<file path="config.mk">
export PLATFORM = ihp-sg13g2
export DESIGN_NAME = player_choice_bank
export DESIGN_NICKNAME = d
export VERILOG_FILES = /design/src/rtl/player_choice_bank.sv
export SDC_FILE = /design/constraint.sdc
export NUM_CORES = 1
export LEC_CHECK = 0
export BUFFER_PORTS_ARGS = -buffer_cell sg13g2_buf_2
export CORE_MARGIN = 18
export CORE_UTILIZATION = 57
export DETAILED_ROUTE_END_ITERATION = 10
export PLACE_DENSITY = 0.85
export SYNTH_ARGS = -nofsm -noshare
export SYNTH_HDL_FRONTEND = slang
export SYNTH_SLANG_ARGS = --single-unit
</file>
<file path="constraint.sdc">
create_clock -name clk -period 1.4 [get_ports clk]
set_input_delay 0 -clock clk [delete_from_list [all_inputs] [get_ports clk]]
set_output_delay 0 -clock clk [all_outputs]
set_load 0.01 [all_outputs]
</file>
<file path="src/rtl/player_choice_bank.sv">
// Rock/Paper/Scissors choice bank for NUM_PLAYERS players: synchronised, debounced buttons,
// first-press lock-in per player, and a round FSM offering the choices over valid/ready.
module player_choice_bank #(
    parameter int NUM_PLAYERS     = 2,
    parameter int DEBOUNCE_CYCLES = 4,
    parameter int TIMEOUT_CYCLES  = 1000
) (
    input  logic                       clk,
    input  logic                       rst_n,
    input  logic [NUM_PLAYERS-1:0]     rock_btn,
    input  logic [NUM_PLAYERS-1:0]     paper_btn,
    input  logic [NUM_PLAYERS-1:0]     scissors_btn,
    input  logic                       round_start,
    input  logic                       round_clear,
    output logic [2*NUM_PLAYERS-1:0]   choices,
    output logic [NUM_PLAYERS-1:0]     locked,
    output logic                       all_locked,
    output logic                       reveal_valid,
    input  logic                       reveal_ready,
    output logic                       timed_out
);

    localparam int NBTN = 3 * NUM_PLAYERS;
    localparam int DCW  = $clog2(DEBOUNCE_CYCLES + 1);
    localparam logic [DCW-1:0] DB_LAST = DCW'(DEBOUNCE_CYCLES - 1);
    localparam int TW = (TIMEOUT_CYCLES > 0) ? $clog2(TIMEOUT_CYCLES + 1) : 1;
    localparam logic [TW-1:0] T_LAST = (TIMEOUT_CYCLES > 0) ? TW'(TIMEOUT_CYCLES - 1) : '0;
    localparam logic TMO_EN = (TIMEOUT_CYCLES != 0);

    typedef enum logic [1:0] {
        ST_IDLE    = 2'd0,
        ST_COLLECT = 2'd1,
        ST_REVEAL  = 2'd2
    } state_t;

    state_t                    r_state;
    state_t                    w_state_nxt;
    logic [NBTN-1:0]           w_raw;
    logic [NBTN-1:0]           w_press;
    logic [TW-1:0]             r_timer;
    logic [2*NUM_PLAYERS-1:0]  r_choices;
    logic [NUM_PLAYERS-1:0]    r_locked;
    logic                      r_timed_out;
    logic                      w_start;
    logic                      w_timeout;
    logic                      w_tmo_hit;
    logic                      w_all_locked;

    // Button index b: rock of player p at p, paper at N+p, scissors at 2N+p.
    assign w_raw = {scissors_btn, paper_btn, rock_btn};

    for (genvar b = 0; b < NBTN; b++) begin : g_btn
        logic [1:0]     r_sync;
        logic [DCW-1:0] r_cnt;
        logic           r_stable;
        logic           r_stable_d;
        logic           r_press;

        // The press pulse is taken from the delayed stable level so capture lands
        // DEBOUNCE_CYCLES+3 edges after the raw input is first sampled high.
        always_ff @(posedge clk or negedge rst_n) begin
            if (!rst_n) begin
                r_sync     <= '0;
                r_cnt      <= '0;
                r_stable   <= 1'b0;
                r_stable_d <= 1'b0;
                r_press    <= 1'b0;
            end else begin
                r_sync     <= {r_sync[0], w_raw[b]};
                r_stable_d <= r_stable;
                r_press    <= r_stable & ~r_stable_d;
                if (r_sync[1] == r_stable) begin
                    r_cnt <= '0;
                end else if (r_cnt == DB_LAST) begin
                    r_cnt    <= '0;
                    r_stable <= ~r_stable;
                end else begin
                    r_cnt <= r_cnt + 1'b1;
                end
            end
        end

        assign w_press[b] = r_press;
    end

    assign w_all_locked = &r_locked;
    assign w_tmo_hit    = TMO_EN && (r_timer == T_LAST);

    always_ff @(posedge clk or negedge rst_n) begin
        if (!rst_n) begin
            r_state <= ST_IDLE;
        end else begin
            r_state <= w_state_nxt;
        end
    end

    always_comb begin
        w_state_nxt = r_state;
        w_start     = 1'b0;
        w_timeout   = 1'b0;
        case (r_state)
            ST_IDLE: begin
                if (round_start) begin
                    w_state_nxt = ST_COLLECT;
                    w_start     = 1'b1;
                end
            end
            ST_COLLECT: begin
                if (w_all_locked) begin
                    w_state_nxt = ST_REVEAL;
                end else if (w_tmo_hit) begin
                    w_state_nxt = ST_REVEAL;
                    w_timeout   = 1'b1;
                end
            end
            ST_REVEAL: begin
                if (reveal_ready) begin
                    w_state_nxt = ST_IDLE;
                end
            end
            default: w_state_nxt = ST_IDLE;
        endcase
        // Clear wins over everything, including a coincident round_start.
        if (round_clear) begin
            w_state_nxt = ST_IDLE;
            w_start     = 1'b0;
            w_timeout   = 1'b0;
        end
    end

    always_ff @(posedge clk or negedge rst_n) begin
        if (!rst_n) begin
            r_timer     <= '0;
            r_choices   <= '0;
            r_locked    <= '0;
            r_timed_out <= 1'b0;
        end else if (round_clear || w_start) begin
            r_timer     <= '0;
            r_choices   <= '0;
            r_locked    <= '0;
            r_timed_out <= 1'b0;
        end else if (r_state == ST_COLLECT) begin
            if (r_timer != {TW{1'b1}}) begin
                r_timer <= r_timer + 1'b1;
            end
            if (w_timeout) begin
                r_timed_out <= 1'b1;
            end
            // Capture still runs on the timeout edge, so a last-moment press counts.
            for (int p = 0; p < NUM_PLAYERS; p++) begin
                if (!r_locked[p]) begin
                    if (w_press[p]) begin
                        r_choices[2*p +: 2] <= 2'd1;
                        r_locked[p]         <= 1'b1;
                    end else if (w_press[NUM_PLAYERS + p]) begin
                        r_choices[2*p +: 2] <= 2'd2;
                        r_locked[p]         <= 1'b1;
                    end else if (w_press[2*NUM_PLAYERS + p]) begin
                        r_choices[2*p +: 2] <= 2'd3;
                        r_locked[p]         <= 1'b1;
                    end
                end
            end
        end
    end

    assign choices      = r_choices;
    assign locked       = r_locked;
    assign all_locked   = w_all_locked;
    assign reveal_valid = (r_state == ST_REVEAL);
    assign timed_out    = r_timed_out;

endmodule

</file>
==> flow_metrics.py, run 1 <==
metrics = {
    "grt": {
        "antenna_found_initial": 0,
        "grt_pass1_vias": 1802,
        "grt-ovfl-total": 0,
        "grt_max_degree": 17,
        "grt_first_pass_wirelength_um": 10500,
        "grt_usage_pct": 6.00,
    },
    "power_and_ir_drop": {
        "p_leak_nw": 185,
        "max-vdd-ir-drop_v": 0.00757,
        "power.density_nw_per_um2": 938,
        "p_total_mw": 5.25,
    },
    "cells_and_area": {
        "stdcell_count": 290,
        "area_delta_synth_final_pct": 18.6,
        "fin_nets": 290,
        "drive_gt1_share_pct": 12.8,
        "fillers": 323,
        "final_util_pct": 71.0,
        "antenna_cells": 0,
    },
    "synth": {
        "yosysUniqueCellTypes": 22,
        "ys_warn_count": 1,
        "synth_fp_nets": 230,
        "yosysSeqAreaShare_pct": 69.5,
        "synth-seq-cells": 67,
        "synth.avg_cell_area_um2": 21.6,
        "synthCells": 219,
        "syn_area_um2": 4720,
    },
    "floorplan": {
        "dieArea_um2": 16100,
        "die_w_um": 127,
        "die_h_um": 127,
        "start_util_pct": 59.9,
        "ios": 20,
        "core-area_um2": 7890,
        "nWellTaps": 0,
        "std_cell_rows": 23,
    },
    "sta": {
        "drv_fanout": 1,
        "setup_viol": 0,
        "fin_skew_ns": 0.00363,
        "maxSlewHeadroom_pct": 87.4,
        "fin_tns_setup_ns": 0,
        "period_share_pct": 83.6,
        "period_minus_slack_ns": 1.17,
        "rsz0062_at_grt": "false",
        "clock.fmax_ghz": 0.854,
        "hold_viol": 0,
        "tightest_slew_ns": 0.315,
        "report.final.slew_viol_count": 0,
        "setup_ws_ns": 0.229,
    },
    "drt": {
        "drt-metal2-wl_um": 3550,
        "routed-wl-metal3_um": 2380,
        "dr.first_iter.drc_count": 39,
        "firstDrtPassIters": 4,
        "routed_wl_um": 6010,
        "drc": 0,
        "via_per_inst": 5.69,
        "routedWlPerCell_um": 20.7,
        "wl_metal4_um": 70,
        "via_count": 1651,
        "ant_nets": 0,
        "top_layer": "Metal5",
    },
    "job": {
        "cap_violations": 0,
    },
    "clock_tree": {
        "clkLatencyLatePin_ns": 0.33,
        "tritoncts": "built",
        "cts_setup_buffers": 0,
        "cts_max_level": 4,
        "clkSinkCount": 67,
        "cts_root_buf": "buf_4",
        "clk_pin_slew_ns": 0.03,
        "max-clock-path-buffers": 2,
        "numCtsBuffers": 17,
    },
    "place": {
        "place_congestion": 0.475,
        "dp.cells": 250,
        "place_hpwl_um": 4240,
        "port_buffers": 19,
        "place_ws_ns": 0.249,
    },
    "worst_setup_path": {
        "crit_type": "flop to flop",
        "cp_max_fo": 6,
        "end_kind": "flop",
        "startpoint_type": "flop",
        "worstPathRequired_ns": 1.61,
        "critical_path_arrival_ns": 1.38,
    },
    "hold_path": {
        "hold_path_class": "input port to flop",
    },
    "run_status": {
        "violations": "max-fanout violations",
        "outcome": "complete, but fails checks",
    },
}
-- critical path: stages, from the launching register on --
cell	delay, ns
dfrbpq_1	0.23
nand3_1	0.16
nor4_2	0.25
buf_1	0.17
mux2_1	0.17
nor2b_1	0.07
-- report_power, final --
| part | switching (mW) | total [mW] | internal, mW |
|---|---|---|---|
| registers | 0.178 | 3.35 | 3.17 |
| clock network | 0.535 | 1.42 | 0.887 |
| logic | 0.211 | 0.483 | 0.272 |
| total | 0.924 | 5.25 | 4.33 |
-- cells by family after synthesis --
kind of cell	share of synthesized area [%]
simple gates	18.5
xor+xnor	3.69
mux	3.46
buf+inv	1.65
compound gates	3.19
flops	69.5
-- area by class of cell --
type / count / area (µm²) / share of cell area [%]
Inverter: 9 / 49.0 / 0.874
Sequential cell: 67 / 3280 / 58.6
Multi-Input combinational cell: 140 / 1360 / 24.4
Clock buffer: 17 / 392 / 6.99
Timing Repair Buffer: 44 / 445 / 7.93
Clock inverter: 13 / 70.8 / 1.26
-- stage by stage --
stage               cell area [µm²]  hold WS (ns)
floorplan                      4720        0.0322
global placement               4980        0.0909
detailed placement             4980        0.0910
CTS                            5600         0.117
global route                   5600         0.107
finish                         5600         0.130
-- state kept, by name (all words and copies together), names as in the netlist --
| name | count |
|---|---|
| choices | 4 |
| g_btn.r_cnt | 18 |
| g_btn.r_press | 6 |
| g_btn.r_stable | 6 |
| g_btn.r_stable_d | 6 |
| g_btn.r_sync | 12 |
| locked | 2 |
| r_state | 2 |
| r_timer | 10 |
| timed_out | 1 |
-- placed cells by master, fill, tap and decap left out --
| master | n |
|---|---|
| buf_1 | 15 |
| dlygate4sd3_1 | 10 |
| or2_1 | 1 |
| buf_4 | 1 |
| nand2b_1 | 5 |
| nor2b_1 | 11 |
| nor4_2 | 1 |
| nand3_1 | 5 |
| buf_2 | 19 |
| mux2_1 | 9 |
| a21oi_1 | 11 |
| nor4_1 | 4 |
| nor2_1 | 40 |
| nand2_1 | 14 |
| buf_8 | 16 |
| and3_1 | 2 |
| nand4_1 | 1 |
| and2_1 | 4 |
| o21ai_1 | 4 |
| nor3_1 | 13 |
| a221oi_1 | 1 |
| xnor2_1 | 12 |
| inv_1 | 22 |
| dfrbpq_1 | 67 |
| and4_1 | 2 |
-- synth_stat cells --
cell type / count / area share (%)
dfrbpq_1: 67 / 69
nor2_1: 40 / 6.1
nand2_1: 14 / 2.2
nor3_1: 13 / 2.5
xnor2_1: 12 / 3.7
a21oi_1: 11 / 2.1
nor2b_1: 11 / 2.1
inv_1: 9 / 1.0
mux2_1: 9 / 3.5
nand2b_1: 5 / 0.96
nand3_1: 5 / 0.96
and2_1: 4 / 0.77
nor4_1: 4 / 0.92
o21ai_1: 4 / 0.77
and3_1: 2 / 0.54
and4_1: 2 / 0.61
buf_1: 2 / 0.31
a221oi_1: 1 / 0.31
buf_4: 1 / 0.31
nand4_1: 1 / 0.23
nor4_2: 1 / 0.46
or2_1: 1 / 0.19
-- routing by layer --
layer   GRT usage [%]  vias to the layer above
Metal1              -                      912
Metal2           16.4                      721
Metal3           8.56                       16
Metal4              0                        2
Metal5              0                        -
-- timing repair --
item	4_1_cts	5_1_grt
gates resized for setup	0	0
hold buffers	10	0
endpoints found under the hold margin	12	0
-- path summary, 6_finish.rpt --
check,startpoint,slack (ns),cells past startpoint,to
hold / removal,scissors_btn[1],0.13,2,g_btn[5].r_sync[0]$_DFF_PN0_
max in group asynchronous,rst_n,0.63,4,choices[1]$_DFFE_PN0P_
setup / recovery,r_timer[0]$_DFFE_PN0P_,0.23,5,r_timer[5]$_DFFE_PN0P_
setup reg to reg,r_timer[0]$_DFFE_PN0P_,0.23,5,r_timer[5]$_DFFE_PN0P_
hold reg to reg,g_btn[0].r_sync[0]$_DFF_PN0_,0.19,0,g_btn[0].r_sync[1]$_DFF_PN0_
min in group asynchronous,rst_n,0.24,2,g_btn[1].r_sync[0]$_DFF_PN0_
No activity file was read; power rests on OpenSTA's default activity.
==> inputs of run 2 (changes only) <==
ABC_AREA = 1   (was unset)
CORE_UTILIZATION = 58   (was 57)
PLACE_DENSITY = 0.86   (was 0.85)
clock period = 1.14 ns   (was 1.4 ns; I/O delays follow)
==> run 2 against run 1 <==
Effect of this change: the flow still finishes with violations (max-fanout violations); count of clock-buffer cells in the layout is the same; core utilization grew 0.80 points; routed wire length grew 20%; largest power group unchanged.
==> flow_metrics.py, run 2 <==
metrics = {
    "run_status": {
        "outcome": "complete, but fails checks",
        "violations": "max-fanout violations",
    },
    "sta": {
        "fin_skew_ns": 0.00577,
        "maxSlewHeadroom_pct": 90.6,
        "drv_fanout": 1,
        "tightest_slew_ns": 0.237,
        "report.final.slew_viol_count": 0,
        "period_minus_slack_ns": 1.07,
        "period_share_pct": 93.7,
        "fin_tns_setup_ns": 0,
        "hold_viol": 0,
        "setup_viol": 0,
        "fin_hold_ws_ns": 0.126,
        "clock.fmax_ghz": 0.936,
    },
    "cells_and_area": {
        "drive_gt1_share_pct": 14.5,
        "reg_top3": "g_btn.r_cnt (18), g_btn.r_sync (12), r_timer (10)",
        "antenna_cells": 0,
        "fillers": 337,
        "layout_commonest_cell": "dfrbpq_1",
        "stdcell_count": 358,
        "top_register": "g_btn.r_cnt",
        "final_util_pct": 71.8,
        "layout_common_cells": "dfrbpq_1, inv_1, nand2_1",
        "area_delta_synth_final_pct": 21.5,
        "largest_register_ffs": 18,
        "fin_nets": 358,
    },
    "grt": {
        "grt_first_pass_wirelength_um": 11600,
        "grt-ovfl-total": 0,
        "antenna_found_initial": 0,
        "grt_usage_pct": 6.57,
        "grt_pass1_vias": 1927,
        "grt_max_degree": 17,
    },
    "floorplan": {
        "ios": 20,
        "nWellTaps": 0,
        "std_cell_rows": 24,
        "core-area_um2": 8320,
        "dieArea_um2": 16400,
        "die_h_um": 128,
        "die_w_um": 128,
        "start_util_pct": 59.1,
    },
    "job": {
        "cap_violations": 0,
    },
    "synth": {
        "synth_fp_nets": 277,
        "syn_area_um2": 4920,
        "synth_top_area_share_pct": 66.7,
        "yosysUniqueCellTypes": 21,
        "synth_top_area_cell": "dfrbpq_1",
        "synth-seq-cells": 67,
        "post-synth-top-count-cell": "dfrbpq_1",
        "synthTopCellsByArea": "dfrbpq_1, nand2_1, inv_1",
        "synth.avg_cell_area_um2": 18.5,
        "synth_top_flop_cell": "dfrbpq_1",
        "synth_commonest_cells": "dfrbpq_1, inv_1, nand2_1",
        "ys_warn_count": 1,
        "yosysSeqAreaShare_pct": 66.7,
        "synthCells": 266,
    },
    "place": {
        "dp.cells": 306,
        "place_congestion": 0.466,
        "port_buffers": 19,
        "place_hpwl_um": 4850,
    },
    "clock_tree": {
        "clk_pin_slew_ns": 0.03,
        "cts_root_buf": "buf_4",
        "clkLatencyLatePin_ns": 0.33,
        "numCtsBuffers": 17,
        "clkSinkCount": 67,
        "max-clock-path-buffers": 2,
        "tritoncts": "built",
        "cts_max_level": 4,
    },
    "worst_setup_path": {
        "critPathBufInv": 1,
        "cp_common_cell": "nand2_1",
        "cpPeakStageDelay_ns": 0.21,
        "path_depth": 7,
        "worstPathRequired_ns": 1.35,
        "critical_path_arrival_ns": 1.28,
        "cp_max_fo": 7,
        "crit_slowest_cell": "dfrbpq_1",
        "crit_type": "flop to flop",
        "path_cells": "nand2_1 > nor2_1 > nand4_1 > nand2_2 > buf_1 > nand3_1 > nand2_1",
        "end_kind": "flop",
        "startpoint_type": "flop",
        "r2r_cells": 7,
        "crit_family": "simple AND/OR/NAND/NOR gates",
    },
    "hold_path": {
        "holdPathStages": 2,
        "hold_path_class": "input port to flop",
    },
    "power_and_ir_drop": {
        "p_sw_mw": 1.51,
        "max-vdd-ir-drop_v": 0.00798,
        "intPower_mw": 5.64,
        "power.density_nw_per_um2": 1200,
        "p_leak_nw": 193,
        "netSwitchingFraction_pct": 21.2,
        "p_clk_share_pct": 24.4,
        "seqPwrFrac_pct": 60.4,
        "p_total_mw": 7.15,
        "comb_power_share_pct": 15.2,
    },
    "drt": {
        "drc": 0,
        "routed_wl_um": 7200,
        "firstDrtPassIters": 4,
        "routedWlPerCell_um": 20.1,
        "via_count": 1987,
        "via_per_inst": 5.55,
        "ant_nets": 0,
        "dr.first_iter.drc_count": 123,
    },
}
run 2: cell type report:
type | count | area [µm²] | area share (%)
multi-input cells | 152 | 1360 | 22.7
inverters | 44 | 241 | 4.04
clock buffers | 17 | 392 | 6.56
repair buffers | 65 | 624 | 10.4
clock inverters | 13 | 70.8 | 1.18
flip-flops and latches | 67 | 3290 | 55.0
run 2: path summary, 6_finish.rpt:
| kind | start | end | slack, ns |
|---|---|---|---|
| hold reg to reg | g_btn[4].r_sync[0]$_DFF_PN0_ | g_btn[4].r_sync[1]$_DFF_PN0_ | 0.19 |
| hold / removal | rock_btn[1] | g_btn[1].r_sync[0]$_DFF_PN0_ | 0.13 |
| min in group asynchronous | rst_n | g_btn[2].r_press$_DFF_PN0_ | 0.35 |
| setup reg to reg | r_timer[6]$_DFFE_PN0P_ | r_timer[6]$_DFFE_PN0P_ | 0.07 |
| max in group asynchronous | rst_n | r_timer[7]$_DFFE_PN0P_ | 0.48 |
| setup / recovery | r_timer[6]$_DFFE_PN0P_ | r_timer[6]$_DFFE_PN0P_ | 0.07 |
run 2: layer usage:
metal	vias to the layer above	routed length (µm)	global-route usage, %
Metal1	1069	-	-
Metal2	866	4180	18.1
Metal3	52	2800	9.27
Metal4	0	219	0
Metal5	-	0	0
run 2: what timing repair did:
item | 4_1_cts | 5_1_grt
hold buffers | 11 | 0
gates resized for setup | 0 | 7
hold endpoints to repair | 15 | 0
setup buffers | 0 | 11
endpoints found under the setup margin | 0 | 9
run 2: through the flow:
| step | cell area (µm²) | setup slack [ns] |
|---|---|---|
| after CTS | 5880 | 0.0344 |
| final | 5970 | 0.0719 |
| after floorplan | 4920 | 0.167 |
| after global routing | 5970 | -0.0470 |
| after detailed placement | 5240 | 0.0364 |
| after global placement | 5240 | 0.120 |
run 2: kinds of logic after synthesis:
group,count (synthesis),synth area share [%]
buf+inv,47,5.72
xor+xnor,13,3.84
flops,67,66.7
simple gates,125,21.1
compound gates,14,2.58
run 2: power by group through the flow:
stage                     Sequential (mW)  Clock (mW)  Combinational [mW]
after detailed placement             4.35           0               0.983
after global placement               4.32           0               0.924
final                                4.32        1.75                1.09
after floorplan                      4.30           0               0.684
after CTS                            4.32        1.77                1.02
after global routing                 4.38        1.88                1.22
